## config.mk

```make
export PLATFORM = ihp-sg13g2
export DESIGN_NAME = inv_mix_columns_seq
export DESIGN_NICKNAME = d
export VERILOG_FILES = /design/src/rtl/aes_pkg.sv /design/src/rtl/inv_mix_byte.sv /design/src/rtl/inv_mix_columns_seq.sv
export SDC_FILE = /design/constraint.sdc
export NUM_CORES = 1
export LEC_CHECK = 0
export ABC_CLOCK_PERIOD_IN_PS = 2300
export BUFFER_PORTS_ARGS = -buffer_cell sg13g2_buf_2
export CORE_MARGIN = 20
export CORE_UTILIZATION = 35
export DETAILED_ROUTE_END_ITERATION = 8
export GPL_ROUTABILITY_DRIVEN = 1
export GPL_TIMING_DRIVEN = 0
export SLEW_MARGIN = 30
export SYNTH_ARGS = -nofsm -noshare
export SYNTH_HDL_FRONTEND = slang
export SYNTH_SLANG_ARGS = --single-unit
```

## constraint.sdc

```tcl
create_clock -name clk -period 2.3 [get_ports clk]
set_clock_uncertainty 0.2 [all_clocks]
set_input_delay 0.115 -clock clk [delete_from_list [all_inputs] [get_ports clk]]
set_output_delay 0.115 -clock clk [all_outputs]
set_load 0.05 [all_outputs]
```

## src/rtl/aes_pkg.sv

```systemverilog
// Shared AES definitions for the inverse-cipher datapath.
//   aes_byte_t / aes_state_t : byte and 128-bit state types
//   INV_MC_COEF              : InvMixColumns circulant coefficient matrix K[row][j]
//   xtime                    : multiply by x (02) in GF(2^8), AES polynomial 0x11B
//   inv_coef_mul             : multiply a byte by one of 09/0B/0D/0E
//   state_byte               : byte k of a state, k = 4*col + row, byte 0 in the MSBs
package aes_pkg;

  typedef logic [7:0]   aes_byte_t;
  typedef logic [127:0] aes_state_t;

  typedef enum logic [1:0] {
    ST_IDLE,
    ST_CALC,
    ST_DONE
  } imc_state_e;

  localparam aes_byte_t INV_MC_COEF [4][4] = '{
    '{8'h0e, 8'h0b, 8'h0d, 8'h09},
    '{8'h09, 8'h0e, 8'h0b, 8'h0d},
    '{8'h0d, 8'h09, 8'h0e, 8'h0b},
    '{8'h0b, 8'h0d, 8'h09, 8'h0e}
  };

  function automatic aes_byte_t xtime(input aes_byte_t b);
    return {b[6:0], 1'b0} ^ (b[7] ? 8'h1b : 8'h00);
  endfunction

  // Only the four InvMixColumns coefficients are supported; anything else yields 0.
  function automatic aes_byte_t inv_coef_mul(input aes_byte_t coef, input aes_byte_t b);
    aes_byte_t x2, x4, x8;
    x2 = xtime(b);
    x4 = xtime(x2);
    x8 = xtime(x4);
    case (coef)
      8'h09:   return x8 ^ b;
      8'h0b:   return x8 ^ x2 ^ b;
      8'h0d:   return x8 ^ x4 ^ b;
      8'h0e:   return x8 ^ x4 ^ x2;
      default: return 8'h00;
    endcase
  endfunction

  function automatic aes_byte_t state_byte(input aes_state_t s, input logic [3:0] k);
    return s[127 - 8*k -: 8];
  endfunction

endpackage

```

## src/rtl/inv_mix_byte.sv

```systemverilog
// Combinational InvMixColumns for a single output byte.
//   row    : output row (0..3) selecting the coefficient row of K
//   b0..b3 : the four bytes of the source column, row 0 first
//   result : XOR over j of K[row][j] * bj in GF(2^8)
module inv_mix_byte
  import aes_pkg::*;
(
  input  logic [1:0] row,
  input  aes_byte_t  b0,
  input  aes_byte_t  b1,
  input  aes_byte_t  b2,
  input  aes_byte_t  b3,
  output aes_byte_t  result
);

  always_comb begin
    result = inv_coef_mul(INV_MC_COEF[row][0], b0)
           ^ inv_coef_mul(INV_MC_COEF[row][1], b1)
           ^ inv_coef_mul(INV_MC_COEF[row][2], b2)
           ^ inv_coef_mul(INV_MC_COEF[row][3], b3);
  end

endmodule

```

## src/rtl/inv_mix_columns_seq.sv

```systemverilog
// Sequential AES InvMixColumns engine: captures a 128-bit state, produces LANES
// result bytes per cycle, then holds the result until the consumer accepts it.
//   clk, rst             : clock, synchronous active-high reset
//   in_valid / in_ready  : input handshake for state_in (accepted only in IDLE)
//   state_in             : input state, byte k = state_in[127-8k -: 8], k = 4*col + row
//   out_valid / out_ready: output handshake for state_out (held stable in DONE)
//   state_out            : result state, same byte order, driven from res_q
//   busy                 : high while a block is in CALC or DONE
module inv_mix_columns_seq
  import aes_pkg::*;
#(
  parameter int LANES = 1
) (
  input  logic       clk,
  input  logic       rst,
  input  logic       in_valid,
  output logic       in_ready,
  input  aes_state_t state_in,
  output logic       out_valid,
  input  logic       out_ready,
  output aes_state_t state_out,
  output logic       busy
);

  if (!(LANES == 1 || LANES == 2 || LANES == 4)) begin : g_bad_lanes
    $error("inv_mix_columns_seq: LANES must be 1, 2 or 4");
  end

  imc_state_e state_q, state_d;
  logic [3:0] idx_q;
  aes_state_t src_q, res_q;
  logic       last_step;

  aes_byte_t  lane_res [LANES];
  logic [3:0] lane_k   [LANES];

  // Lanes cover consecutive bytes idx..idx+LANES-1; because LANES divides 4,
  // all lanes of one step fall within the same column.
  for (genvar l = 0; l < LANES; l++) begin : g_lane
    logic [3:0] col_base;
    assign lane_k[l] = idx_q + 4'(l);
    assign col_base  = {lane_k[l][3:2], 2'b00};

    inv_mix_byte u_byte (
      .row    (lane_k[l][1:0]),
      .b0     (state_byte(src_q, col_base)),
      .b1     (state_byte(src_q, col_base + 4'd1)),
      .b2     (state_byte(src_q, col_base + 4'd2)),
      .b3     (state_byte(src_q, col_base + 4'd3)),
      .result (lane_res[l])
    );
  end

  assign last_step = (idx_q == 4'(16 - LANES));

  // NOTE: every output of a combinational block gets a default before the case,
  // so no path leaves it unassigned and no latch is inferred.
  always_comb begin
    state_d = state_q;
    case (state_q)
      ST_IDLE: if (in_valid)  state_d = ST_CALC;
      ST_CALC: if (last_step) state_d = ST_DONE;
      ST_DONE: if (out_ready) state_d = ST_IDLE;
      default:                state_d = ST_IDLE;
    endcase
  end

  assign in_ready  = (state_q == ST_IDLE);
  assign out_valid = (state_q == ST_DONE);
  assign busy      = (state_q == ST_CALC) || (state_q == ST_DONE);
  assign state_out = res_q;

  // NOTE: state registers use non-blocking assignments so every flop samples
  // values from before the edge, independent of statement order.
  always_ff @(posedge clk) begin
    if (rst) begin
      state_q <= ST_IDLE;
      idx_q   <= '0;
      // NOTE: the data registers are plain flops, not a RAM, so clearing them
      // on reset is cheap and keeps state_out deterministic after reset.
      src_q   <= '0;
      res_q   <= '0;
    end else begin
      state_q <= state_d;
      case (state_q)
        ST_IDLE: begin
          if (in_valid) begin
            src_q <= state_in;
            idx_q <= '0;
          end
        end
        ST_CALC: begin
          for (int l = 0; l < LANES; l++) begin
            res_q[127 - 8*lane_k[l] -: 8] <= lane_res[l];
          end
          idx_q <= idx_q + 4'(LANES);  // wraps to 0 after byte 15
        end
        default: ;
      endcase
    end
  end

endmodule
```

==> Implementation_results.wiki, run 1 <==
{| class="wikitable"
! Metric !! Value
|-
| Mean instance size in the synthesized netlist || 16.8 um2
|-
| Hold path cells || 2
|-
| Failing checks || setup timing
|-
| Hold Path Sink || src_q[25]
|-
| Cell breakdown of the critical path || buf_16 > buf_16 > buf_16 > buf_16 > buf_1 > mux4_1 > xor2_1 > mux2_1 > o21ai_1 > xor2_1 > xnor2_1 > xnor2_1 > buf_2 > buf_8 > buf_16 > nand2_2 > a21oi_2
|-
| Cell type contributing the most total cell area after synthesis || dfrbpq_1
|-
| Top-area cell type share of the netlist area || 49.8%
|-
| Maximum number of pins on one net before global-route repair || 11
|-
| Cts bufs inserted || 42
|-
| Unrepaired setup endpoints after global routing || yes
|-
| Diode count || 0
|-
| Source of the worst hold timing path || src_q[25]
|-
| Hold Violations, Final || 0
|-
| Number of cells in the finished layout apart from fillers || 2446
|-
| I/O Buffers || 261
|-
| Standard cell area after detailed placement || 0.0309 mm2
|-
| Overall via count from detail_route || 14225
|-
| Remaining routing DRC violations || 0
|-
| Tightest Hold Check Type || reg2reg
|-
| Crit path max-delay family || buffers and inverters
|-
| Final non-filler cell area || 0.0381 mm2
|-
| Most common cell on crit path || buf_16
|-
| Initial DRT Pass Iterations || 5
|-
| H-tree levels || 3
|-
| Total of warnings raised by yosys || 1
|-
| Reg2Reg Setup Slack || -0.27 ns
|-
| Clk buf depth || 3
|-
| Total number of clock tree sinks || 262
|-
| Launching element type of the critical path || flip-flop
|-
| Worst-path cell with the longest stage delay || mux4_1
|-
| GRT overflow || 0
|-
| Wire length per cell || 33.3 um
|-
| Final clock period utilization by the worst path || 112%
|-
| Share of final-layout standard cells stronger than drive strength 1 || 25.1%
|-
| Global-route wire length before repair || 116 mm
|-
| Number of rows created at floorplan || 71
|-
| Power density relative to cell area || 379 mW/mm2
|-
| Pins over their fanout limit || 0
|-
| Clock latency on the worst-skew pair || 0.31 ns
|-
| Actual slew at the worst max-slew pin || 0.337 ns
|-
| Number of top-level design ports || 263
|-
| Die boundary width || 312 um
|-
| Initial DRC Count || 900
|-
| Final setup violation count || 128
|-
| Clock transition time at the flip-flop clock pins of the worst setup and hold paths || 0.03 ns
|-
| Register-to-Register Path Depth || 17
|-
| Routed wire length || 81.3 mm
|-
| Overall die height || 312 um
|-
| Largest incremental delay on the critical path || 0.34 ns
|-
| VDD IR-drop max || 15.4 mV
|-
| Area of the core || 0.0728 mm2
|-
| Net count reported at finish || 2572
|-
| Via count normalized by instance count || 5.82
|-
| Critical path data arrival time || 2.55 ns
|-
| Synth unique cells || 29
|-
| Number of placed instances with taps included || 2166
|-
| Total negative slack || -23.72 ns
|-
| TritonCTS clock tree || done
|-
| Status || finished, violations left
|-
| Critical Path RT || 2.28 ns
|-
| Gate count of the mapped netlist || 1532
|-
| Overall fraction of global-route tracks in use || 10.5%
|-
| Post-synthesis sequential element count || 262
|-
| Launch instance of the worst register-to-register path || idx_q[2]
|-
| Final weighted congestion in routability-driven placement || 0.571
|-
| Time the final worst path needs with I/O delays and setup || 2.57 ns
|-
| Layout filler cell count || 3979
|-
| Number of tapcells || 0
|-
| Starting Density || 35.4%
|-
| Worst max-slew margin expressed relative to the limit || 86.5%
|-
| Max-slew violation count || 0
|-
| Sequential-to-total area share from yosys stat || 49.8%
|-
| Highest achievable clock rate || 0.390 GHz
|-
| Area growth from synthesis to layout || 47.6%
|-
| Synth top area cells || dfrbpq_1 (50%), nand2_1 (11%), a21oi_1 (8.6%)
|-
| Worst setup EP type || flip-flop
|-
| Total buffers and inverters traversed by the critical path || 8
|-
| Path type of the worst setup path || reg2reg
|-
| Total of max-cap violations || 0
|-
| Crit Path Max Fanout || 8
|-
| Leakage power of the design || 2470 nW
|-
| Via count of the first global-routing pass || 14309
|-
| DP HPWL || 61.9 mm
|-
| Die area || 0.0970 mm2
|-
| Netlist area before placement || 0.0258 mm2
|-
| Setup slack after layout || -0.266 ns
|-
| Clock tree root buffer cell || buf_8
|-
| Worst r2r dst || state_out[112]
|-
| Initial antenna violation count || 0
|-
| Antenna Violating Nets Remaining || 0
|}
placed cells by master, fill, tap and decap left out, drive strengths merged, types with 4 or more instances in the layout:
cell type    instances
buf                659
nand2              394
tiehi              262
dfrbpq             262
a21oi              256
dlygate4sd3        131
xnor2              119
o21ai               95
nor2                63
mux4                41
xor2                35
nor3                27
mux2                19
and2                13
nand3               13
a22oi               12
inv                 12
nor2b               10
or2                  6
a221oi               6
a21o                 4
nand2b               4
routing by layer:
metal | vias up | track usage, % | wire length, um
Metal2 | 6733 | 26.0 | 41200
Metal5 | - | 0 | 54
Metal3 | 510 | 16.8 | 35800
Metal1 | 6972 | - | -
Metal4 | 10 | 0.319 | 4360
worst max-delay path by stage:
stage | depth (start not counted) | to | slack [ns] | startpoint
6_report | 17 | state_out[112] | -0.27 | idx_q[2]
5_1_grt | 16 | state_out[34] | -0.37 | idx_q[2]
4_1_cts | 17 | state_out[54] | -0.19 | idx_q[2]
3_5_place_dp | 19 | state_out[28] | -2.26 | idx_q[2]
3_3_place_gp | 12 | state_out[12] | -0.64 | idx_q[2]
2_1_floorplan | 12 | state_out[36] | 0.08 | idx_q[2]
synthesized netlist by cell type:
master,n
nor2b_1,10
buf_2,19
a21o_1,4
buf_4,3
and2_1,13
or2_1,6
buf_8,8
a221oi_1,6
nor2_1,63
nor3_1,27
xnor2_1,119
a21oi_2,11
buf_1,107
a21oi_1,245
nand3b_1,1
tiehi,1
mux2_1,19
nor4_1,1
xor2_1,35
nand3_1,13
a22oi_1,12
nand2b_1,4
mux4_1,41
buf_16,1
and3_1,1
o21ai_1,95
inv_1,11
dfrbpq_1,262
nand2_1,394
area by class of cell:
type / count / area (um2) / area share [%]
clock buffer: 49 / 2030 / 5.32
clock inverter: 1 / 7.26 / 0.0191
tie: 262 / 1900 / 4.99
buffer: 130 / 1390 / 3.65
multi-input combinational: 1120 / 12500 / 32.9
inverter: 11 / 67.1 / 0.176
timing repair buffer: 611 / 7330 / 19.2
sequential: 262 / 12800 / 33.7
power by group:
| group | switching, W | total (W) | internal (W) |
|---|---|---|---|
| registers | 0.0000697 | 0.00644 | 0.00637 |
| clock network | 0.00145 | 0.00425 | 0.00280 |
| logic | 0.00188 | 0.00372 | 0.00184 |
| total | 0.00340 | 0.0144 | 0.0110 |
worst min-delay path, delay by kind of cell (launching register included):
| family | cells | cell delay (ns) |
|---|---|---|
| and+or+nand+nor | 1 | 0.03 |
| AOI/OAI and AO/OA | 1 | 0.05 |
| DFF | 1 | 0.17 |
stage by stage:
step | hold slack, ns | utilization [%] | worst slack, ns | total power, W
after floorplan | 0.0208 | - | 0.0812 | 0.00763
after global placement | 0.0855 | 41.3 | -0.640 | 0.00835
after detailed placement | 0.0903 | 42.4 | -2.26 | 0.00850
after CTS | 0.0997 | 51.1 | -0.194 | 0.0142
after global routing | 0.115 | 52.3 | -0.374 | 0.0148
final | 0.0952 | 52.3 | -0.266 | 0.0144
sequential cells by signal, indices dropped and copies added, names as in the netlist:
signal,flops
src_q,128
state_out,128
idx_q,4
state_q,2
cells by family (layout without fill, tap and decap cells):
| logic type | count (synthesis) | count (layout) | synth area share, % |
|---|---|---|---|
| AO/OA/AOI/OAI | 373 | 373 | 13.6 |
| AND/OR/NAND/NOR | 533 | 533 | 15.6 |
| XOR/XNOR | 154 | 154 | 8.66 |
| multiplexers | 60 | 60 | 7.39 |
| other | 1 | 262 | 0.0281 |
| buffers and inverters | 149 | 802 | 4.99 |
| flip-flops | 262 | 262 | 49.8 |
repair_timing:
action	in CTS	in global routing
hold buffers	131	0
setup buffers	76	32
endpoints found under the setup margin	133	128
endpoints found under the hold margin	136	0
resized for setup	254	100
pin swaps	62	59
Note: power is estimated with default switching activity, not from simulation.
==> run 2: changes to the inputs <==
--- a/config.mk
+++ b/config.mk
@@ -12,6 +12,7 @@
 export DETAILED_ROUTE_END_ITERATION = 8
 export GPL_ROUTABILITY_DRIVEN = 1
 export GPL_TIMING_DRIVEN = 0
+export SKIP_LAST_GASP = 1
 export SLEW_MARGIN = 30
 export SYNTH_ARGS = -nofsm -noshare
 export SYNTH_HDL_FRONTEND = slang
==> Implementation_results.wiki, run 2 (synthesis results as in run 1) <==
{| class="wikitable"
! Metric !! Value
|-
| Status || finished, violations left
|-
| Failing checks || setup timing
|-
| Metal3 wire len || 35.6 mm (-0.55%)
|-
| Die boundary width || 312 um (unchanged)
|-
| Crit Path Max Fanout || 8 (unchanged)
|-
| Share of final-layout standard cells stronger than drive strength 1 || 23.1% (-2.0 points)
|-
| Area growth from synthesis to layout || 46.1%
|-
| Wire length per cell || 33.1 um (-0.54%)
|-
| Clock transition time at the flip-flop clock pins of the worst setup and hold paths || 0.03 ns (about the same)
|-
| Diode count || 0 (unchanged)
|-
| Actual slew at the worst max-slew pin || 0.327 ns (-0.0106 ns)
|-
| Net count reported at finish || 2567 (-0.19%)
|-
| Overall via count from detail_route || 14089 (-0.96%)
|-
| Most frequent standard cell in the layout excluding fill and tap cells || nand2_1
|-
| Number of rows created at floorplan || 71 (unchanged)
|-
| Layout filler cell count || 3989 (+0.25%)
|-
| TritonCTS clock tree || done
|-
| Setup slack after layout || -0.263 ns (+0.00282 ns)
|-
| Final setup violation count || 128 (unchanged)
|-
| Number of cells in the finished layout apart from fillers || 2441 (-0.20%)
|-
| Path type of the worst setup path || reg2reg
|-
| Total of max-cap violations || 0 (unchanged)
|-
| Number of tapcells || 0 (unchanged)
|-
| Via count normalized by instance count || 5.77 (-0.75%)
|-
| I/O Buffers || 261 (unchanged)
|-
| Total number of clock tree sinks || 262 (unchanged)
|-
| Top routing layer in use || Metal5
|-
| Cell breakdown of the critical path || buf_16 > buf_16 > buf_16 > buf_16 > buf_8 > buf_16 > buf_16 > mux4_1 > buf_1 > xnor2_1 > xnor2_1 > buf_1 > xnor2_1 > xnor2_1 > xnor2_1 > buf_8 > buf_16 > buf_16 > nand2_2 > a21oi_2
|-
| Standard cell area after detailed placement || 0.0309 mm2 (unchanged)
|-
| Overall fraction of global-route tracks in use || 10.5% (-0.014 points)
|-
| Cts bufs inserted || 42 (unchanged)
|-
| Worst setup EP type || flip-flop
|-
| GRT overflow || 0 (unchanged)
|-
| Largest incremental delay on the critical path || 0.22 ns (-0.12 ns)
|-
| Routed length on Metal2 || 41.0 mm (-0.39%)
|-
| Launching element type of the critical path || flip-flop
|-
| Time the final worst path needs with I/O delays and setup || 2.56 ns (-0.00282 ns)
|-
| Tightest Hold Check Type || reg2reg
|-
| Die area || 0.0970 mm2 (unchanged)
|-
| Metal4 wire len || 4.11 mm (-5.7%)
|-
| Overall die height || 312 um (unchanged)
|-
| Power density relative to cell area || 380 mW/mm2 (+0.26%)
|-
| Final non-filler cell area || 0.0377 mm2 (-1.0%)
|-
| Clock tree root buffer cell || buf_8
|-
| Pins over their fanout limit || 0 (unchanged)
|-
| Sequential cell area || 0.0128 mm2 (unchanged)
|-
| Critical path data arrival time || 2.54 ns (about the same)
|-
| Routed wire length || 80.7 mm (-0.74%)
|-
| Number of top-level design ports || 263 (unchanged)
|-
| Most common cell on crit path || buf_16
|-
| Global-route wire length before repair || 115 mm (-0.25%)
|-
| Area of the core || 0.0728 mm2 (unchanged)
|-
| Hold Violations, Final || 0 (unchanged)
|-
| Initial DRC Count || 899 (-0.11%)
|-
| Maximum number of pins on one net before global-route repair || 11 (unchanged)
|-
| Highest achievable clock rate || 0.390 GHz (+0.11%)
|-
| Critical Path RT || 2.27 ns (about the same)
|-
| Initial antenna violation count || 0 (unchanged)
|-
| Area used by multi-input combinational logic || 0.0123 mm2 (-2.0%)
|-
| Antenna Violating Nets Remaining || 0 (unchanged)
|-
| Final weighted congestion in routability-driven placement || 0.571 (unchanged)
|-
| H-tree levels || 3 (unchanged)
|-
| Starting Density || 35.4% (unchanged)
|-
| Leakage power of the design || 2490 nW (+0.76%)
|-
| Worst-path cell with the longest stage delay || dfrbpq_2
|-
| Number of placed instances with taps included || 2166 (unchanged)
|-
| VDD IR-drop max || 15.5 mV (+0.28%)
|-
| Clock latency on the worst-skew pair || 0.31 ns (about the same)
|-
| Final clock period utilization by the worst path || 111% (-0.12 points)
|-
| Max-slew violation count || 0 (unchanged)
|-
| DP HPWL || 61.9 mm (unchanged)
|-
| Unrepaired setup endpoints after global routing || yes
|-
| Via count of the first global-routing pass || 14321 (+0.084%)
|-
| Commonest non-fill, non-tap cells in the layout || nand2_1 (356), buf_2 (303), tiehi (262)
|-
| Clk buf depth || 3 (unchanged)
|-
| Initial DRT Pass Iterations || 5 (unchanged)
|-
| Worst max-slew margin expressed relative to the limit || 87.0% (+0.42 points)
|-
| Remaining routing DRC violations || 0 (unchanged)
|}
==> run 2: changes by cell type in the layout (fill, tap and decap cells not counted), sizes merged <==
| cell | delta |
|---|---|
| buf | -5 |
==> run 2: routing by layer <==
| metal | vias up | global-route usage [%] |
|---|---|---|
| Metal1 | 6955 | - |
| Metal2 | 6631 | 26.0 |
| Metal3 | 493 | 16.7 |
| Metal4 | 10 | 0.319 |
| Metal5 | - | 0 |
==> run 2: cell type report <==
| class | count | share of cell area [%] |
|---|---|---|
| timing repair buffer | 606 | 19.1 |
| inverter | 11 | 0.178 |
| buffer | 130 | 3.63 |
| clock buffer | 49 | 5.38 |
| sequential | 262 | 34.1 |
| multi-input combinational | 1120 | 32.5 |
| tie | 262 | 5.05 |
| clock inverter | 1 | 0.0193 |
==> run 2: worst max-delay path: cells and delay by family, from the launching register on <==
| kind | cells | cell delay [ns] |
|---|---|---|
| buffers and inverters | 12 | 1.02 |
| XOR/XNOR | 5 | 0.70 |
| flip-flops | 1 | 0.22 |
| multiplexers | 1 | 0.15 |
| AO/OA/AOI/OAI | 1 | 0.07 |
| AND/OR/NAND/NOR | 1 | 0.05 |
==> run 2: per-stage QoR <==
| stage | utilization [%] | power (W) | setup TNS, ns | setup WS [ns] | hold WS [ns] |
|---|---|---|---|---|---|
| after floorplan | - | 0.00763 | 0 | 0.0812 | 0.0208 |
| after global placement | 41.3 | 0.00835 | -51.46 | -0.640 | 0.0855 |
| after detailed placement | 42.4 | 0.00850 | -236.60 | -2.26 | 0.0903 |
| after CTS | 50.9 | 0.0140 | -12.01 | -0.194 | 0.0997 |
| after global routing | 51.8 | 0.0147 | -37.01 | -0.362 | 0.115 |
| final | 51.8 | 0.0143 | -21.26 | -0.263 | 0.0977 |
==> run 2: repair_timing <==
action,CTS,global route
hold buffers,131,0
setup buffers,76,26
endpoints found under the hold margin,136,0
resized for setup,228,66
pin swaps,62,44
setup endpoints to repair,133,128
==> run 2: worst paths after layout <==
| path | depth (start not counted) | from | end | slack [ns] |
|---|---|---|---|---|
| worst max-delay path | 20 | idx_q[2] | state_out[38] | -0.26 |
| worst min-delay path | 2 | src_q[73] | src_q[73] | 0.1 |
| worst max register to register | 20 | idx_q[2] | state_out[38] | -0.26 |
| worst min register to register | 2 | src_q[73] | src_q[73] | 0.1 |
==> run 2: report_power, final <==
| part | internal [W] | total (W) | switching (W) |
|---|---|---|---|
| Clock | 0.00280 | 0.00426 | 0.00145 |
| Sequential | 0.00637 | 0.00644 | 0.0000692 |
| Combinational | 0.00179 | 0.00360 | 0.00181 |
==> run 3: changes to the inputs <==
--- a/config.mk
+++ b/config.mk
@@ -8,12 +8,13 @@
 export ABC_CLOCK_PERIOD_IN_PS = 2300
 export BUFFER_PORTS_ARGS = -buffer_cell sg13g2_buf_2
 export CORE_MARGIN = 20
-export CORE_UTILIZATION = 35
+export CORE_UTILIZATION = 52
 export DETAILED_ROUTE_END_ITERATION = 8
 export GPL_ROUTABILITY_DRIVEN = 1
 export GPL_TIMING_DRIVEN = 0
+export PLACE_DENSITY = 0.88
 export SKIP_LAST_GASP = 1
-export SLEW_MARGIN = 30
+export SLEW_MARGIN = 20
 export SYNTH_ARGS = -nofsm -noshare
 export SYNTH_HDL_FRONTEND = slang
 export SYNTH_SLANG_ARGS = --single-unit
==> Implementation_results.wiki, run 3 (synthesis results as in run 1) <==
{| class="wikitable"
! Metric !! Value
|-
| TritonCTS clock tree || done
|-
| GRT overflow || 0 (unchanged)
|-
| Total negative slack || -32.75 ns (-11.49 ns)
|-
| Number of top-level design ports || 263 (unchanged)
|-
| Final setup violation count || 128 (unchanged)
|-
| Final weighted congestion in routability-driven placement || 0.586 (+2.5%)
|-
| Total number of clock tree sinks || 262 (unchanged)
|-
| Setup slack after layout || -0.346 ns (-0.0831 ns)
|-
| Clock tree root buffer cell || buf_8
|-
| Die area || 0.0690 mm2 (-29%)
|-
| I/O Buffers || 261 (unchanged)
|-
| DP HPWL || 58.6 mm (-5.3%)
|-
| Clock latency on the worst-skew pair || 0.32 ns (about the same)
|-
| Via count normalized by instance count || 6.81 (+18%)
|-
| Total of max-cap violations || 0 (unchanged)
|-
| Register-to-Register Path Depth || 16 (-20%)
|-
| Diode count || 0 (unchanged)
|-
| VDD IR-drop max || 13.1 mV (-15%)
|-
| Clock transition time at the flip-flop clock pins of the worst setup and hold paths || 0.03 ns (about the same)
|-
| Power density relative to cell area || 378 mW/mm2 (-0.39%)
|-
| Worst setup EP type || flip-flop
|-
| Number of rows created at floorplan || 58 (-18%)
|-
| Overall via count from detail_route || 16619 (+18%)
|-
| H-tree levels || 3 (unchanged)
|-
| Most common cell on crit path || xnor2_1
|-
| Cts bufs inserted || 42 (unchanged)
|-
| Share of final-layout standard cells stronger than drive strength 1 || 25.5% (+2.4 points)
|-
| Area of the core || 0.0487 mm2 (-33%)
|-
| Overall die height || 263 um (-16%)
|-
| Actual slew at the worst max-slew pin || 0.355 ns (+0.0280 ns)
|-
| Starting Density || 52.9% (+18 points)
|-
| Routed wire length || 93.8 mm (+16%)
|-
| Total buffers and inverters traversed by the critical path || 8 (-4)
|-
| Most frequent standard cell in the layout excluding fill and tap cells || nand2_1
|-
| Commonest non-fill, non-tap cells in the layout || nand2_1 (351), buf_2 (317), dfrbpq_1 (262), tiehi (262), buf_1 (218)
|-
| Path type of the worst setup path || reg2reg
|-
| Hold path cells || 2 (unchanged)
|-
| Worst-path cell with the longest stage delay || xnor2_1
|-
| Initial antenna violation count || 0 (unchanged)
|-
| Antenna Violating Nets Remaining || 0 (unchanged)
|-
| Crit path max-delay family || XOR/XNOR gates
|-
| Pins over their fanout limit || 0 (unchanged)
|-
| Critical Path RT || 2.28 ns (about the same)
|-
| Overall fraction of global-route tracks in use || 16.6% (+6.1 points)
|-
| Highest achievable clock rate || 0.378 GHz (-3.1%)
|-
| Final clock period utilization by the worst path || 115% (+3.6 points)
|-
| Critical path data arrival time || 2.63 ns (+0.09 ns)
|-
| Die boundary width || 263 um (-16%)
|-
| Status || finished, violations left
|-
| Worst slack after detailed placement || -2.13 ns (+0.126 ns)
|-
| Post-layout util || 77.4% (+26 points)
|-
| Launching element type of the critical path || flip-flop
|-
| Initial DRC Count || 2007 (+120%)
|-
| Global-route wire length before repair || 128 mm (+11%)
|-
| Clk buf depth || 3 (unchanged)
|-
| Wire length per cell || 38.4 um (+16%)
|-
| Tightest Hold Check Type || reg2reg
|-
| Cell breakdown of the critical path || buf_8 > buf_16 > buf_16 > buf_8 > mux4_1 > buf_8 > xnor2_1 > xnor2_1 > xnor2_1 > buf_1 > xnor2_1 > xnor2_1 > a21oi_2 > buf_2 > buf_8 > a21oi_2
|-
| Via count of the first global-routing pass || 15072 (+5.2%)
|-
| Area growth from synthesis to layout || 46.1% (about the same)
|-
| Unrepaired setup endpoints after global routing || yes
|-
| Max-slew violation count || 0 (unchanged)
|-
| Time the final worst path needs with I/O delays and setup || 2.65 ns (+0.0831 ns)
|-
| Hold Violations, Final || 0 (unchanged)
|-
| Worst slack on hold paths || 0.104 ns (+0.00609 ns)
|-
| Net count reported at finish || 2566 (-0.039%)
|-
| Crit path depth || 16 (-20%)
|-
| Remaining routing DRC violations || 0 (unchanged)
|-
| Initial DRT Pass Iterations || 5 (unchanged)
|-
| Crit Path Max Fanout || 8 (unchanged)
|-
| Failing checks || setup timing
|-
| Number of tapcells || 0 (unchanged)
|-
| Maximum number of pins on one net before global-route repair || 11 (unchanged)
|-
| Worst max-slew margin expressed relative to the limit || 85.9% (-1.1 points)
|-
| Leakage power of the design || 1060 nW (-57%)
|-
| Largest incremental delay on the critical path || 0.25 ns (+0.03 ns)
|}
-- run 3: final timing paths --
kind	from	to	slack, ns
hold reg to reg	src_q[54]	src_q[54]	0.10
setup reg to reg	idx_q[2]	state_out[57]	-0.35
setup / recovery	idx_q[2]	state_out[57]	-0.35
hold / removal	src_q[54]	src_q[54]	0.10
-- run 3: area by class of cell --
class / count / area, um2
inverters: 11 / 70.8
flip-flops and latches: 262 / 12800
fillers: 1714 / 11000
tie cells: 262 / 1900
clock buffers: 49 / 2030
multi-input cells: 1120 / 12500
clock inverters: 1 / 7.26
repair buffers: 605 / 7040
plain buffers: 130 / 1300
-- run 3: stage by stage --
stage	std cells	total power (W)	cell area, um2
floorplan	1793	0.00763	27700
global placement	2054	0.00829	30100
detailed placement	2167	0.00843	30900
CTS	2414	0.0137	37200
global route	2440	0.0145	37700
finish	2440	0.0143	37700
-- run 3: tightest hold or removal path, delay by kind of cell (launching register included) --
family | cells | cell delay [ns]
DFF | 1 | 0.17
and+or+nand+nor | 1 | 0.03
AOI/OAI and AO/OA | 1 | 0.06
-- run 3: power by group --
group	total [W]	internal [W]	switching (W)
Sequential	0.00645	0.00637	0.0000818
Clock	0.00434	0.00281	0.00153
Combinational	0.00346	0.00157	0.00189
-- run 3: routing by layer --
metal	global-route usage (%)	vias to the layer above	wire length [um]
Metal3	21.8	1689	34600
Metal1	-	6953	-
Metal5	0.115	-	643
Metal2	43.6	7906	43800
Metal4	3.74	71	14800
-- run 3: timing repair --
item | CTS | global route
hold buffers | 132 | 0
gates resized for setup | 269 | 76
setup endpoints to repair | 132 | 129
hold endpoints to repair | 137 | 0
pin swaps | 92 | 55
setup buffers | 75 | 27
